`src/rtl/rex_pkg.sv`:
```
// Shared definitions for the rex game: state codes, Ld bit positions and
// button indices, reused by the controller and the VGA renderer.
package rex_pkg;

  typedef enum logic [2:0] {
    ST_INIT  = 3'd0,
    ST_RUN   = 3'd1,
    ST_JUMP  = 3'd2,
    ST_DUCK  = 3'd3,
    ST_PAUSE = 3'd4,
    ST_DEAD  = 3'd5
  } rex_state_e;

  localparam int LD_INIT  = 0;
  localparam int LD_RUN   = 1;
  localparam int LD_JUMP  = 2;
  localparam int LD_DUCK  = 3;
  localparam int LD_PAUSE = 4;
  localparam int LD_DEAD  = 5;

  localparam int NUM_BTN   = 4;
  localparam int BTN_START = 0;
  localparam int BTN_JUMP  = 1;
  localparam int BTN_DUCK  = 2;
  localparam int BTN_PAUSE = 3;

  // One-hot Ld pattern for a state.
  function automatic logic [5:0] state_to_ld(rex_state_e s);
    logic [5:0] ld;
    ld = '0;
    case (s)
      ST_INIT:  ld[LD_INIT]  = 1'b1;
      ST_RUN:   ld[LD_RUN]   = 1'b1;
      ST_JUMP:  ld[LD_JUMP]  = 1'b1;
      ST_DUCK:  ld[LD_DUCK]  = 1'b1;
      ST_PAUSE: ld[LD_PAUSE] = 1'b1;
      ST_DEAD:  ld[LD_DEAD]  = 1'b1;
      default:  ld = '0;
    endcase
    return ld;
  endfunction

  // States in which the game world moves (divider counts, score grows).
  function automatic logic is_active(rex_state_e s);
    return (s == ST_RUN) || (s == ST_JUMP) || (s == ST_DUCK);
  endfunction

endpackage

```
`src/rtl/rex_debounce.sv`:
```
// Button conditioner: 2-flop synchroniser, stability debouncer and a
// registered one-cycle pulse on the debounced rising edge.
module rex_debounce #(
  parameter int DEB_CYCLES = 65536
) (
  input  logic i_clk,
  input  logic i_srst,
  input  logic i_btn,
  output logic o_level,
  output logic o_rise
);

  localparam int CNT_W = (DEB_CYCLES > 1) ? $clog2(DEB_CYCLES) : 1;
  localparam logic [CNT_W-1:0] CNT_LAST = CNT_W'(DEB_CYCLES - 1);

  logic             r_sync1;
  logic             r_sync2;
  logic             r_level;
  logic             r_rise;
  logic [CNT_W-1:0] r_cnt;

  // Synchronise, then flip the level once the input has disagreed with it
  // for DEB_CYCLES consecutive cycles; any agreeing cycle restarts the count.
  always_ff @(posedge i_clk) begin
    if (i_srst) begin
      r_sync1 <= 1'b0;
      r_sync2 <= 1'b0;
      r_level <= 1'b0;
      r_rise  <= 1'b0;
      r_cnt   <= '0;
    end else begin
      r_sync1 <= i_btn;
      r_sync2 <= r_sync1;
      r_rise  <= 1'b0;
      if (r_sync2 != r_level) begin
        if (r_cnt == CNT_LAST) begin
          r_level <= r_sync2;
          r_rise  <= r_sync2;
          r_cnt   <= '0;
        end else begin
          r_cnt <= r_cnt + 1'b1;
        end
      end else begin
        r_cnt <= '0;
      end
    end
  end

  assign o_level = r_level;
  assign o_rise  = r_rise;

endmodule

```
`src/rtl/rex_game_ctrl.sv`:
```
// Rex runner game controller: button conditioning, game FSM, move-tick
// divider, jump arc, score and high score.
module rex_game_ctrl
  import rex_pkg::*;
#(
  parameter int DIV_W      = 20,
  parameter int JUMP_TICKS = 16,
  parameter int SCORE_W    = 16,
  parameter int DEB_CYCLES = 65536
) (
  input  logic                          ClkPort,
  input  logic                          Reset,
  input  logic                          BtnStart,
  input  logic                          BtnJump,
  input  logic                          BtnDuck,
  input  logic                          BtnPause,
  input  logic                          Collide,
  output logic [5:0]                    Ld,
  output logic                          move_tick,
  output logic [SCORE_W-1:0]            score,
  output logic [SCORE_W-1:0]            hi_score,
  output logic [$clog2(JUMP_TICKS)-1:0] jump_height
);

  localparam int JC_W = $clog2(JUMP_TICKS);
  localparam logic [JC_W-1:0] JC_LAST = JC_W'(JUMP_TICKS - 1);
  localparam logic [JC_W-1:0] JC_HALF = JC_W'(JUMP_TICKS / 2);

  logic [NUM_BTN-1:0] w_btn_raw;
  logic [NUM_BTN-1:0] w_level;
  logic [NUM_BTN-1:0] w_rise;
  logic               w_unused;

  rex_state_e         r_state;
  rex_state_e         r_saved;
  rex_state_e         w_state_next;
  rex_state_e         w_saved_next;
  rex_state_e         w_motion;
  logic [DIV_W-1:0]   r_div;
  logic [JC_W-1:0]    r_jump_cnt;
  logic [JC_W-1:0]    w_jc_next;
  logic [SCORE_W-1:0] r_score;
  logic [SCORE_W-1:0] r_hi_score;
  logic               w_tick;
  logic               w_clear_score;
  logic               w_enter_dead;

  assign w_btn_raw = {BtnPause, BtnDuck, BtnJump, BtnStart};

  genvar gi;
  generate
    for (gi = 0; gi < NUM_BTN; gi++) begin : g_btn
      rex_debounce #(.DEB_CYCLES(DEB_CYCLES)) u_deb (
        .i_clk   (ClkPort),
        .i_srst  (Reset),
        .i_btn   (w_btn_raw[gi]),
        .o_level (w_level[gi]),
        .o_rise  (w_rise[gi])
      );
    end
  endgenerate

  // Duck acts on its level; the others act only on their rising-edge pulse.
  assign w_unused = ^{w_level[BTN_START], w_level[BTN_JUMP],
                      w_level[BTN_PAUSE], w_rise[BTN_DUCK]};

  // A tick is the last divider count, only while the world is moving.
  assign w_tick = is_active(r_state) && (r_div == '1);

  // State register plus the state to resume when leaving PAUSE.
  always_ff @(posedge ClkPort) begin
    if (Reset) begin
      r_state <= ST_INIT;
      r_saved <= ST_RUN;
    end else begin
      r_state <= w_state_next;
      r_saved <= w_saved_next;
    end
  end

  // Next state with Collide > Pause > Jump > Duck. A tick in the pause
  // cycle still advances the jump, so the saved state reflects that step.
  always_comb begin
    w_state_next  = r_state;
    w_saved_next  = r_saved;
    w_motion      = r_state;
    w_jc_next     = r_jump_cnt;
    w_clear_score = 1'b0;
    w_enter_dead  = 1'b0;
    case (r_state)
      ST_INIT, ST_DEAD: begin
        if (w_rise[BTN_START]) begin
          w_state_next  = ST_RUN;
          w_clear_score = 1'b1;
        end
      end
      ST_PAUSE: begin
        if (w_rise[BTN_PAUSE]) w_state_next = r_saved;
      end
      ST_RUN, ST_JUMP, ST_DUCK: begin
        if (Collide) begin
          w_state_next = ST_DEAD;
          w_enter_dead = 1'b1;
        end else begin
          if (r_state == ST_JUMP && w_tick) begin
            if (r_jump_cnt == JC_LAST) begin
              w_motion  = ST_RUN;
              w_jc_next = '0;
            end else begin
              w_jc_next = r_jump_cnt + 1'b1;
            end
          end
          if (w_rise[BTN_PAUSE]) begin
            w_state_next = ST_PAUSE;
            w_saved_next = w_motion;
          end else if (r_state == ST_JUMP) begin
            w_state_next = w_motion;
          end else if (w_rise[BTN_JUMP]) begin
            w_state_next = ST_JUMP;
            w_jc_next    = '0;
          end else if (r_state == ST_RUN && w_level[BTN_DUCK]) begin
            w_state_next = ST_DUCK;
          end else if (r_state == ST_DUCK && !w_level[BTN_DUCK]) begin
            w_state_next = ST_RUN;
          end
        end
      end
      default: w_state_next = ST_INIT;
    endcase
  end

  // Outputs decoded straight from registers.
  always_comb begin
    Ld          = state_to_ld(r_state);
    move_tick   = w_tick;
    jump_height = '0;
    if (r_state == ST_JUMP || (r_state == ST_PAUSE && r_saved == ST_JUMP)) begin
      jump_height = (r_jump_cnt < JC_HALF) ? r_jump_cnt : (JC_LAST - r_jump_cnt);
    end
  end

  // Divider runs while moving, freezes in PAUSE, clears otherwise.
  always_ff @(posedge ClkPort) begin
    if (Reset) begin
      r_div      <= '0;
      r_jump_cnt <= '0;
    end else begin
      r_jump_cnt <= w_jc_next;
      if (is_active(r_state)) begin
        r_div <= r_div + 1'b1;
      end else if (r_state != ST_PAUSE) begin
        r_div <= '0;
      end
    end
  end

  // Saturating score; the collision cycle does not score, and the high
  // score captures the final value on the way into DEAD.
  always_ff @(posedge ClkPort) begin
    if (Reset) begin
      r_score    <= '0;
      r_hi_score <= '0;
    end else begin
      if (w_clear_score) begin
        r_score <= '0;
      end else if (w_tick && !Collide && r_score != '1) begin
        r_score <= r_score + 1'b1;
      end
      if (w_enter_dead && r_score > r_hi_score) begin
        r_hi_score <= r_score;
      end
    end
  end

  assign score    = r_score;
  assign hi_score = r_hi_score;

endmodule

```
`config.mk`:
```
export PLATFORM = ihp-sg13g2
export DESIGN_NAME = rex_game_ctrl
export DESIGN_NICKNAME = d
export VERILOG_FILES = /design/src/rtl/rex_pkg.sv /design/src/rtl/rex_debounce.sv /design/src/rtl/rex_game_ctrl.sv
export SDC_FILE = /design/constraint.sdc
export NUM_CORES = 1
export LEC_CHECK = 0
export BUFFER_PORTS_ARGS = -buffer_cell sg13g2_buf_4
export CAP_MARGIN = 20
export CELL_PAD_IN_SITES_DETAIL_PLACEMENT = 0
export CELL_PAD_IN_SITES_GLOBAL_PLACEMENT = 1
export CORE_MARGIN = 17
export CORE_UTILIZATION = 30
export DETAILED_ROUTE_END_ITERATION = 8
export PLACE_DENSITY_LB_ADDON = 0.3
export SLEW_MARGIN = 20
export SYNTH_ARGS = -nofsm -noshare
export SYNTH_HDL_FRONTEND = slang
export SYNTH_HIERARCHICAL = 1
export SYNTH_SLANG_ARGS = --single-unit
export TNS_END_PERCENT = 30
```
`constraint.sdc`:
```
create_clock -name ClkPort -period 1.61 [get_ports ClkPort]
set_input_delay 0.0805 -clock ClkPort [delete_from_list [all_inputs] [get_ports ClkPort]]
set_output_delay 0.0805 -clock ClkPort [all_outputs]
set_load 0.005 [all_outputs]
```
==> summary.md, run 1 <==
| Metric | Value |
|---|---|
| Status | complete, but fails checks |
| Failing checks | fanout limit |
| Share of layout cells above drive strength 1 | 0.114 |
| I/O pin count | 50 |
| Max IR drop VDD | 9.97 mV |
| Crit-path slowest cell | and3_2 |
| Final Hold Viols | 0 |
| Core area | 0.0470 mm2 |
| Routed wl Metal3 | 11100 um |
| Tcrit/Tclk final | 0.919 |
| Reg-to-Reg Start | r_div[4] |
| Clk root buf | buf_8 |
| Vias in the first global route | 6604 |
| Worst Setup EP | score[3] |
| Syn_area_per_cell | 16.6 um2 |
| Wire length on Metal4 | 239 um |
| Min-delay worst type | in -> reg |
| FP Rows | 57 |
| Power per cell area | 558 mW/mm2 |
| WL Metal2 | 13200 um |
| Area delta synth->final | 23.4% |
| R2R depth | 8 |
| CP max FO | 6 |
| First-pass GRT wire length | 40800 um |
| Fin area | 0.0177 mm2 |
| Total global routing overflow | 0 |
| Critical path depth in cells | 8 |
| First DRT Iteration DRCs | 349 |
| Final setup viols | 0 |
| Final Max Tran Viols | 0 |
| Area of the mapped netlist | 0.0143 mm2 |
| Setup WS pre-CTS | 47.8 ps |
| Crit path required time | 1860 ps |
| Max_slew headroom | 0.886 |
| Tapcells | 0 |
| Total number of vias | 6288 |
| Initial Util | 0.305 |
| RR Endpoint | score[3] |
| CP top delay family | simple AND/OR/NAND/NOR gates |
| Die Ht | 253 um |
| Hold Slack | 245 ps |
| Post-route ant nets | 0 |
| CTS buffer count | 49 |
| CP cell instances | nand3_1 -> nor4_2 -> and3_2 -> buf_1 -> buf_2 -> nand3_1 -> or3_1 -> a21oi_2 |
| Finished Layout Cells | 1136 |
| Maximum clock path buffer count | 3 |
| Buf/Inv on CP | 2 |
| Post-DP HPWL | 18300 um |
| Initial antenna violation count | 0 |
| Synth warn | 7 |
| CTS tree | done |
| Max-fanout violation count | 1 |
| Fillers | 3012 |
| Clock transition at path regs | 30 ps |
| Die width | 253 um |
| CP Capture Type | flop |
| Post-synthesis cell count | 861 |
| Worst-margin pin slew | 286 ps |
| Slack of the worst reg-to-reg path | 130 ps |
| Crit path from | r_div[4] |
| CTS sink cnt | 141 |
| # DRC | 0 |
| Most used cell, CP | nand3_1 |
| Clk_skew | 5.66 ps |
| Pleak | 1910 nW |
| Worst Path Arrival | 1720 ps |
| Min cycle time layout | 1480 ps |
| Worst-Skew Late Latency | 370 ps |
| Fmax | 676 MHz |
| Buffers on Ports | 48 |
| Vias/cell | 5.54 |
| N_diodes | 0 |
| Drt total wl | 24500 um |
| Max incr delay on CP | 220 ps |
| Max cap viols | 0 |
| DP Area | 0.0159 mm2 |
| RD Place Congestion | 0.469 |
| Htree depth | 5 |
| Crit Path Class | reg -> reg |
| DRT Pass-1 Iters | 4 |
| Dpl cells | 1061 |
| Die area | 0.0638 mm2 |
| PnR worst setup slack | 130 ps |
| Total track usage | 0.0526 |
| Worst setup SP type | flop |
| Layout Nets | 1132 |
| Routed len/inst | 21.6 um |
| Largest net degree at the start of global routing | 17 |
what timing repair did:
action | in CTS | in global routing
resized for setup | 2 | 7
pin swaps | 0 | 6
setup endpoints to repair | 4 | 11
endpoints found under the hold margin | 7 | 0
setup buffers | 0 | 6
hold buffers | 7 | 0
routing by layer:
layer / share of wire / track usage / vias to the layer above
Metal5: 0 / 0 / -
Metal2: 0.54 / 0.128 / 2779
Metal3: 0.45 / 0.0871 / 38
Metal4: 0.0097 / 0 / 0
Metal1: - / - / 3471
registers in the layout (all words and copies together), names as in the netlist:
name / count
r_jump_cnt: 4
g_btn.u_deb/o_level: 4
r_state: 3
r_div: 20
r_saved: 3
g_btn.u_deb/r_sync1: 4
g_btn.u_deb/r_cnt: 64
score: 16
g_btn.u_deb/r_sync2: 4
g_btn.u_deb/o_rise: 3
hi_score: 16
worst register-to-register path, delay by kind of cell (launching register included):
family / cells / stage delay [ps]
buffers and inverters: 2 / 220
flip-flops: 1 / 200
AO/OA/AOI/OAI: 1 / 60
AND/OR/NAND/NOR: 5 / 870
worst min path at each step:
| stage | from | endpoint | slack (ps) | cells after the start |
|---|---|---|---|---|
| after global placement | BtnPause | g_btn[3].u_deb/r_sync1 | 240 | 2 |
| after CTS | BtnDuck | g_btn[2].u_deb/r_sync1 | 220 | 3 |
| after detailed placement | BtnPause | g_btn[3].u_deb/r_sync1 | 240 | 2 |
| after floorplan | Reset | g_btn[0].u_deb/o_level | 130 | 1 |
| after global routing | BtnPause | g_btn[3].u_deb/r_sync1 | 220 | 3 |
| final | Reset | g_btn[1].u_deb/r_sync2 | 250 | 3 |
stage by stage:
| stage | utilization | total power, mW | TNS [ps] |
|---|---|---|---|
| floorplan | - | 5.37 | 0 |
| global placement | 0.339 | 5.65 | 0 |
| detailed placement | 0.339 | 5.65 | 0 |
| CTS | 0.375 | 9.95 | 0 |
| global route | 0.377 | 10.3 | -21.2 |
| finish | 0.377 | 9.87 | 0 |
layout by cell type, fill, tap and decap left out, types with 25 or more instances in the layout:
| master | count |
|---|---|
| tiehi | 141 |
| dfrbpq_1 | 140 |
| nor2_1 | 116 |
| buf_1 | 59 |
| a21oi_1 | 53 |
| buf_4 | 49 |
| inv_1 | 46 |
| o21ai_1 | 46 |
| nand4_1 | 45 |
| xor2_1 | 45 |
| xnor2_1 | 42 |
| nor2b_1 | 38 |
| nand3_1 | 37 |
| buf_8 | 33 |
| nand2_1 | 32 |
| and4_1 | 25 |
power breakdown:
part	switching, mW	internal, mW	total (mW)
logic	0.505	0.275	0.781
registers	0.0372	4.81	4.85
clock network	1.27	2.97	4.24
total	1.81	8.05	9.87
cell type report:
| cell class | count | area, um2 | share of cell area |
|---|---|---|---|
| inverter | 34 | 187 | 0.0106 |
| clock inverter | 13 | 70.8 | 0.00400 |
| sequential | 141 | 6910 | 0.391 |
| timing repair buffer | 125 | 1340 | 0.0760 |
| tie | 142 | 1030 | 0.0583 |
| clock buffer | 49 | 1500 | 0.0850 |
| multi-input combinational | 632 | 6640 | 0.376 |
(Power assumes the default switching activity.)
==> inputs of run 2 (changes only) <==
--- a/config.mk
+++ b/config.mk
@@ -9,7 +9,6 @@
 export CAP_MARGIN = 20
 export CELL_PAD_IN_SITES_DETAIL_PLACEMENT = 0
 export CELL_PAD_IN_SITES_GLOBAL_PLACEMENT = 1
-export CORE_MARGIN = 17
 export CORE_UTILIZATION = 30
 export DETAILED_ROUTE_END_ITERATION = 8
 export PLACE_DENSITY_LB_ADDON = 0.3
==> constraint.sdc (replaced) <==
create_clock -name ClkPort -period 1.4 [get_ports ClkPort]
set_input_delay 0.07 -clock ClkPort [delete_from_list [all_inputs] [get_ports ClkPort]]
set_output_delay 0.07 -clock ClkPort [all_outputs]
set_load 0.005 [all_outputs]
==> summary.md, run 2 (synthesis gave the netlist of run 1 again) <==
| Metric | Value |
|---|---|
| Status | complete, but fails checks (unchanged) |
| Failing checks | fanout limit, setup timing (was fanout limit) |
| Area delta synth->final | 28.2% (was 23.4%) |
| Slack of the worst reg-to-reg path | 10 ps (was 130 ps) |
| Worst-Skew Late Latency | 370 ps (about the same) |
| Commonest cells after routing, fill and taps aside | tiehi, dfrbpq_1, nor2_1 (unchanged) |
| Worst Hold End | r_div[0] (was g_btn[1].u_deb/r_sync2) |
| Reg-to-Reg Start | r_div[8] (was r_div[4]) |
| Hold Slack | 18.6 ps (was 245 ps) |
| Clk pwr share | 0.427 (was 0.430) |
| Total track usage | 0.0542 (was 0.0526) |
| Die width | 254 um (was 253 um) |
| Post-route ant nets | 0 (unchanged) |
| First-pass GRT wire length | 41900 um (was 40800 um) |
| Final setup viols | 1 (was 0) |
| Maximum clock path buffer count | 3 (unchanged) |
| Die area | 0.0643 mm2 (was 0.0638 mm2) |
| Comb power frac | 0.086 (was 0.079) |
| Hold Path Origin | Reset (unchanged) |
| Pint | 9.32 mW (was 8.05 mW) |
| Worst setup SP type | flop (unchanged) |
| Crit path required time | 1330 ps (was 1860 ps) |
| Post-DP HPWL | 19100 um (was 18300 um) |
| Core area | 0.0470 mm2 (unchanged) |
| Total number of vias | 6548 (was 6288) |
| Layout Nets | 1194 (was 1132) |
| Largest register by flop count | g_btn.u_deb/r_cnt (unchanged) |
| Initial Util | 0.305 (unchanged) |
| N_diodes | 0 (unchanged) |
| Initial antenna violation count | 0 (unchanged) |
| CP Capture Type | output port (was flop) |
| Finished Layout Cells | 1198 (was 1136) |
| RSZ-0062 raised after global routing | yes |
| RR Endpoint | score[12] (was score[3]) |
| Total global routing overflow | 0 (unchanged) |
| Sequential share of power | 0.486 (was 0.491) |
| Tcrit/Tclk final | 1.05 |
| Fmax | 679 MHz |
| Crit Path Class | reg -> out (was reg -> reg) |
| Max cap viols | 0 (unchanged) |
| Biggest registers after layout | g_btn.u_deb/r_cnt (64), r_div (20) (unchanged) |
| CP max FO | 2 (was 6) |
| Drt total wl | 25600 um (was 24500 um) |
| First DRT Iteration DRCs | 259 (was 349) |
| Max_slew headroom | 0.888 (was 0.886) |
| Die Ht | 254 um (was 253 um) |
| Worst-margin pin slew | 281 ps (was 286 ps) |
| Vias in the first global route | 6813 (was 6604) |
| Clk_skew | 5.84 ps (was 5.66 ps) |
| Fin area | 0.0184 mm2 (was 0.0177 mm2) |
| Pleak | 1870 nW (was 1910 nW) |
| Min-delay worst type | in -> reg (unchanged) |
| Power per cell area | 623 mW/mm2 (was 558 mW/mm2) |
| Worst Path Arrival | 1400 ps (was 1720 ps) |
| Most common cell after layout, fill and taps aside | tiehi (unchanged) |
| Buffers on Ports | 48 (unchanged) |
| FP Rows | 57 (unchanged) |
| Max IR drop VDD | 31.9 mV (was 9.97 mV) |
| Final Hold Viols | 0 (unchanged) |
| CTS sink cnt | 141 (unchanged) |
| CTS tree | done (unchanged) |
| Routed len/inst | 21.4 um (was 21.6 um) |
| DRT Pass-1 Iters | 4 (unchanged) |
| Vias/cell | 5.47 (was 5.54) |
| Final Max Tran Viols | 0 (unchanged) |
| Share of layout cells above drive strength 1 | 0.136 (was 0.114) |
| CTS buffer count | 49 (unchanged) |
| # DRC | 0 (unchanged) |
| Clock transition at path regs | 20 ps (was 30 ps) |
| Sw frac | 0.187 (was 0.184) |
| RD Place Congestion | 0.469 (about the same) |
| R2R depth | 9 (was 8) |
| Htree depth | 5 (unchanged) |
| PnR worst setup slack | -72.9 ps (was 130 ps) |
| Number of flip-flops in the largest register | 64 (unchanged) |
| Largest net degree at the start of global routing | 17 (unchanged) |
| Max-fanout violation count | 1 (unchanged) |
| Clk root buf | buf_8 (unchanged) |
| WHS Path Cells | 3 (unchanged) |
| DP Area | 0.0164 mm2 (was 0.0159 mm2) |
| I/O pin count | 50 (unchanged) |
| Psw | 2.14 mW (was 1.81 mW) |
| Dpl cells | 1119 (was 1061) |
| Min cycle time layout | 1470 ps |
| Tapcells | 0 (unchanged) |
run 2: cell count changes in the layout (fill, tap and decap cells not counted), moves of 3 or more:
cell	delta
nand2_1	-3
buf_2	+6
nand2_2	+3
buf_1	+48
dfrbpq_2	+8
dfrbpq_1	-8
nor4_2	+6
nor4_1	-6
buf_4	+3
buf_8	+4
run 2: worst max-delay path by stage:
| stage | slack (ps) | end | depth (start not counted) | start |
|---|---|---|---|---|
| 4_1_cts | -130 | move_tick | 7 | r_div[13] |
| 2_1_floorplan | 60 | score[3] | 8 | r_div[0] |
| 5_1_grt | -180 | move_tick | 8 | r_div[8] |
| 3_5_place_dp | -60 | score[12] | 7 | r_state[2] |
| 3_3_place_gp | -30 | hi_score[1] | 7 | score[9] |
| 6_report | -70 | move_tick | 8 | r_div[8] |
run 2: metrics by stage:
stage                     utilization  power (mW)  worst slack [ps]  TNS [ps]
after floorplan                     -        6.18              62.5         0
after global placement          0.349        6.54             -32.0      -345
after detailed placement        0.349        6.53             -59.5      -186
after CTS                       0.388        11.5              -134      -899
after global routing            0.391        11.9              -177     -1160
final                           0.391        11.5             -72.9     -72.9
run 2: final cells by class:
| class | count | area (um2) |
|---|---|---|
| repair buffers | 187 | 1930 |
| inverters | 34 | 187 |
| clock inverters | 13 | 70.8 |
| flip-flops and latches | 141 | 6920 |
| multi-input cells | 632 | 6730 |
| fillers | 3002 | 28600 |
| tie cells | 142 | 1030 |
| clock buffers | 49 | 1500 |
run 2: routing by layer:
layer	up-vias	track usage	part of all wire	wire length [um]
Metal3	44	0.0903	0.45	11600
Metal1	3607	-	-	-
Metal2	2897	0.131	0.54	13800
Metal4	0	0	0.0075	192
Metal5	-	0	0	0
run 2: critical path, stage by stage (launching register included):
cell and delay (ps):
dfrbpq_1 180, nand3_1 90, buf_4 100, nor4_2 130
and3_1 170, buf_8 90, buf_16 60, and3_1 140
buf_8 80
run 2: power groups by stage:
| stage | Clock (mW) | Sequential (mW) | Combinational (mW) |
|---|---|---|---|
| floorplan | 0 | 5.60 | 0.580 |
| global placement | 0 | 5.61 | 0.929 |
| detailed placement | 0 | 5.61 | 0.924 |
| CTS | 5.00 | 5.56 | 0.950 |
| global route | 5.22 | 5.57 | 1.12 |
| finish | 4.90 | 5.57 | 0.989 |
run 2: timing repair:
item,in CTS,in global routing
hold buffers,7,0
endpoints found under the setup margin,22,48
resized for setup,13,33
pin swaps,9,15
hold endpoints to repair,6,0
setup buffers,10,4
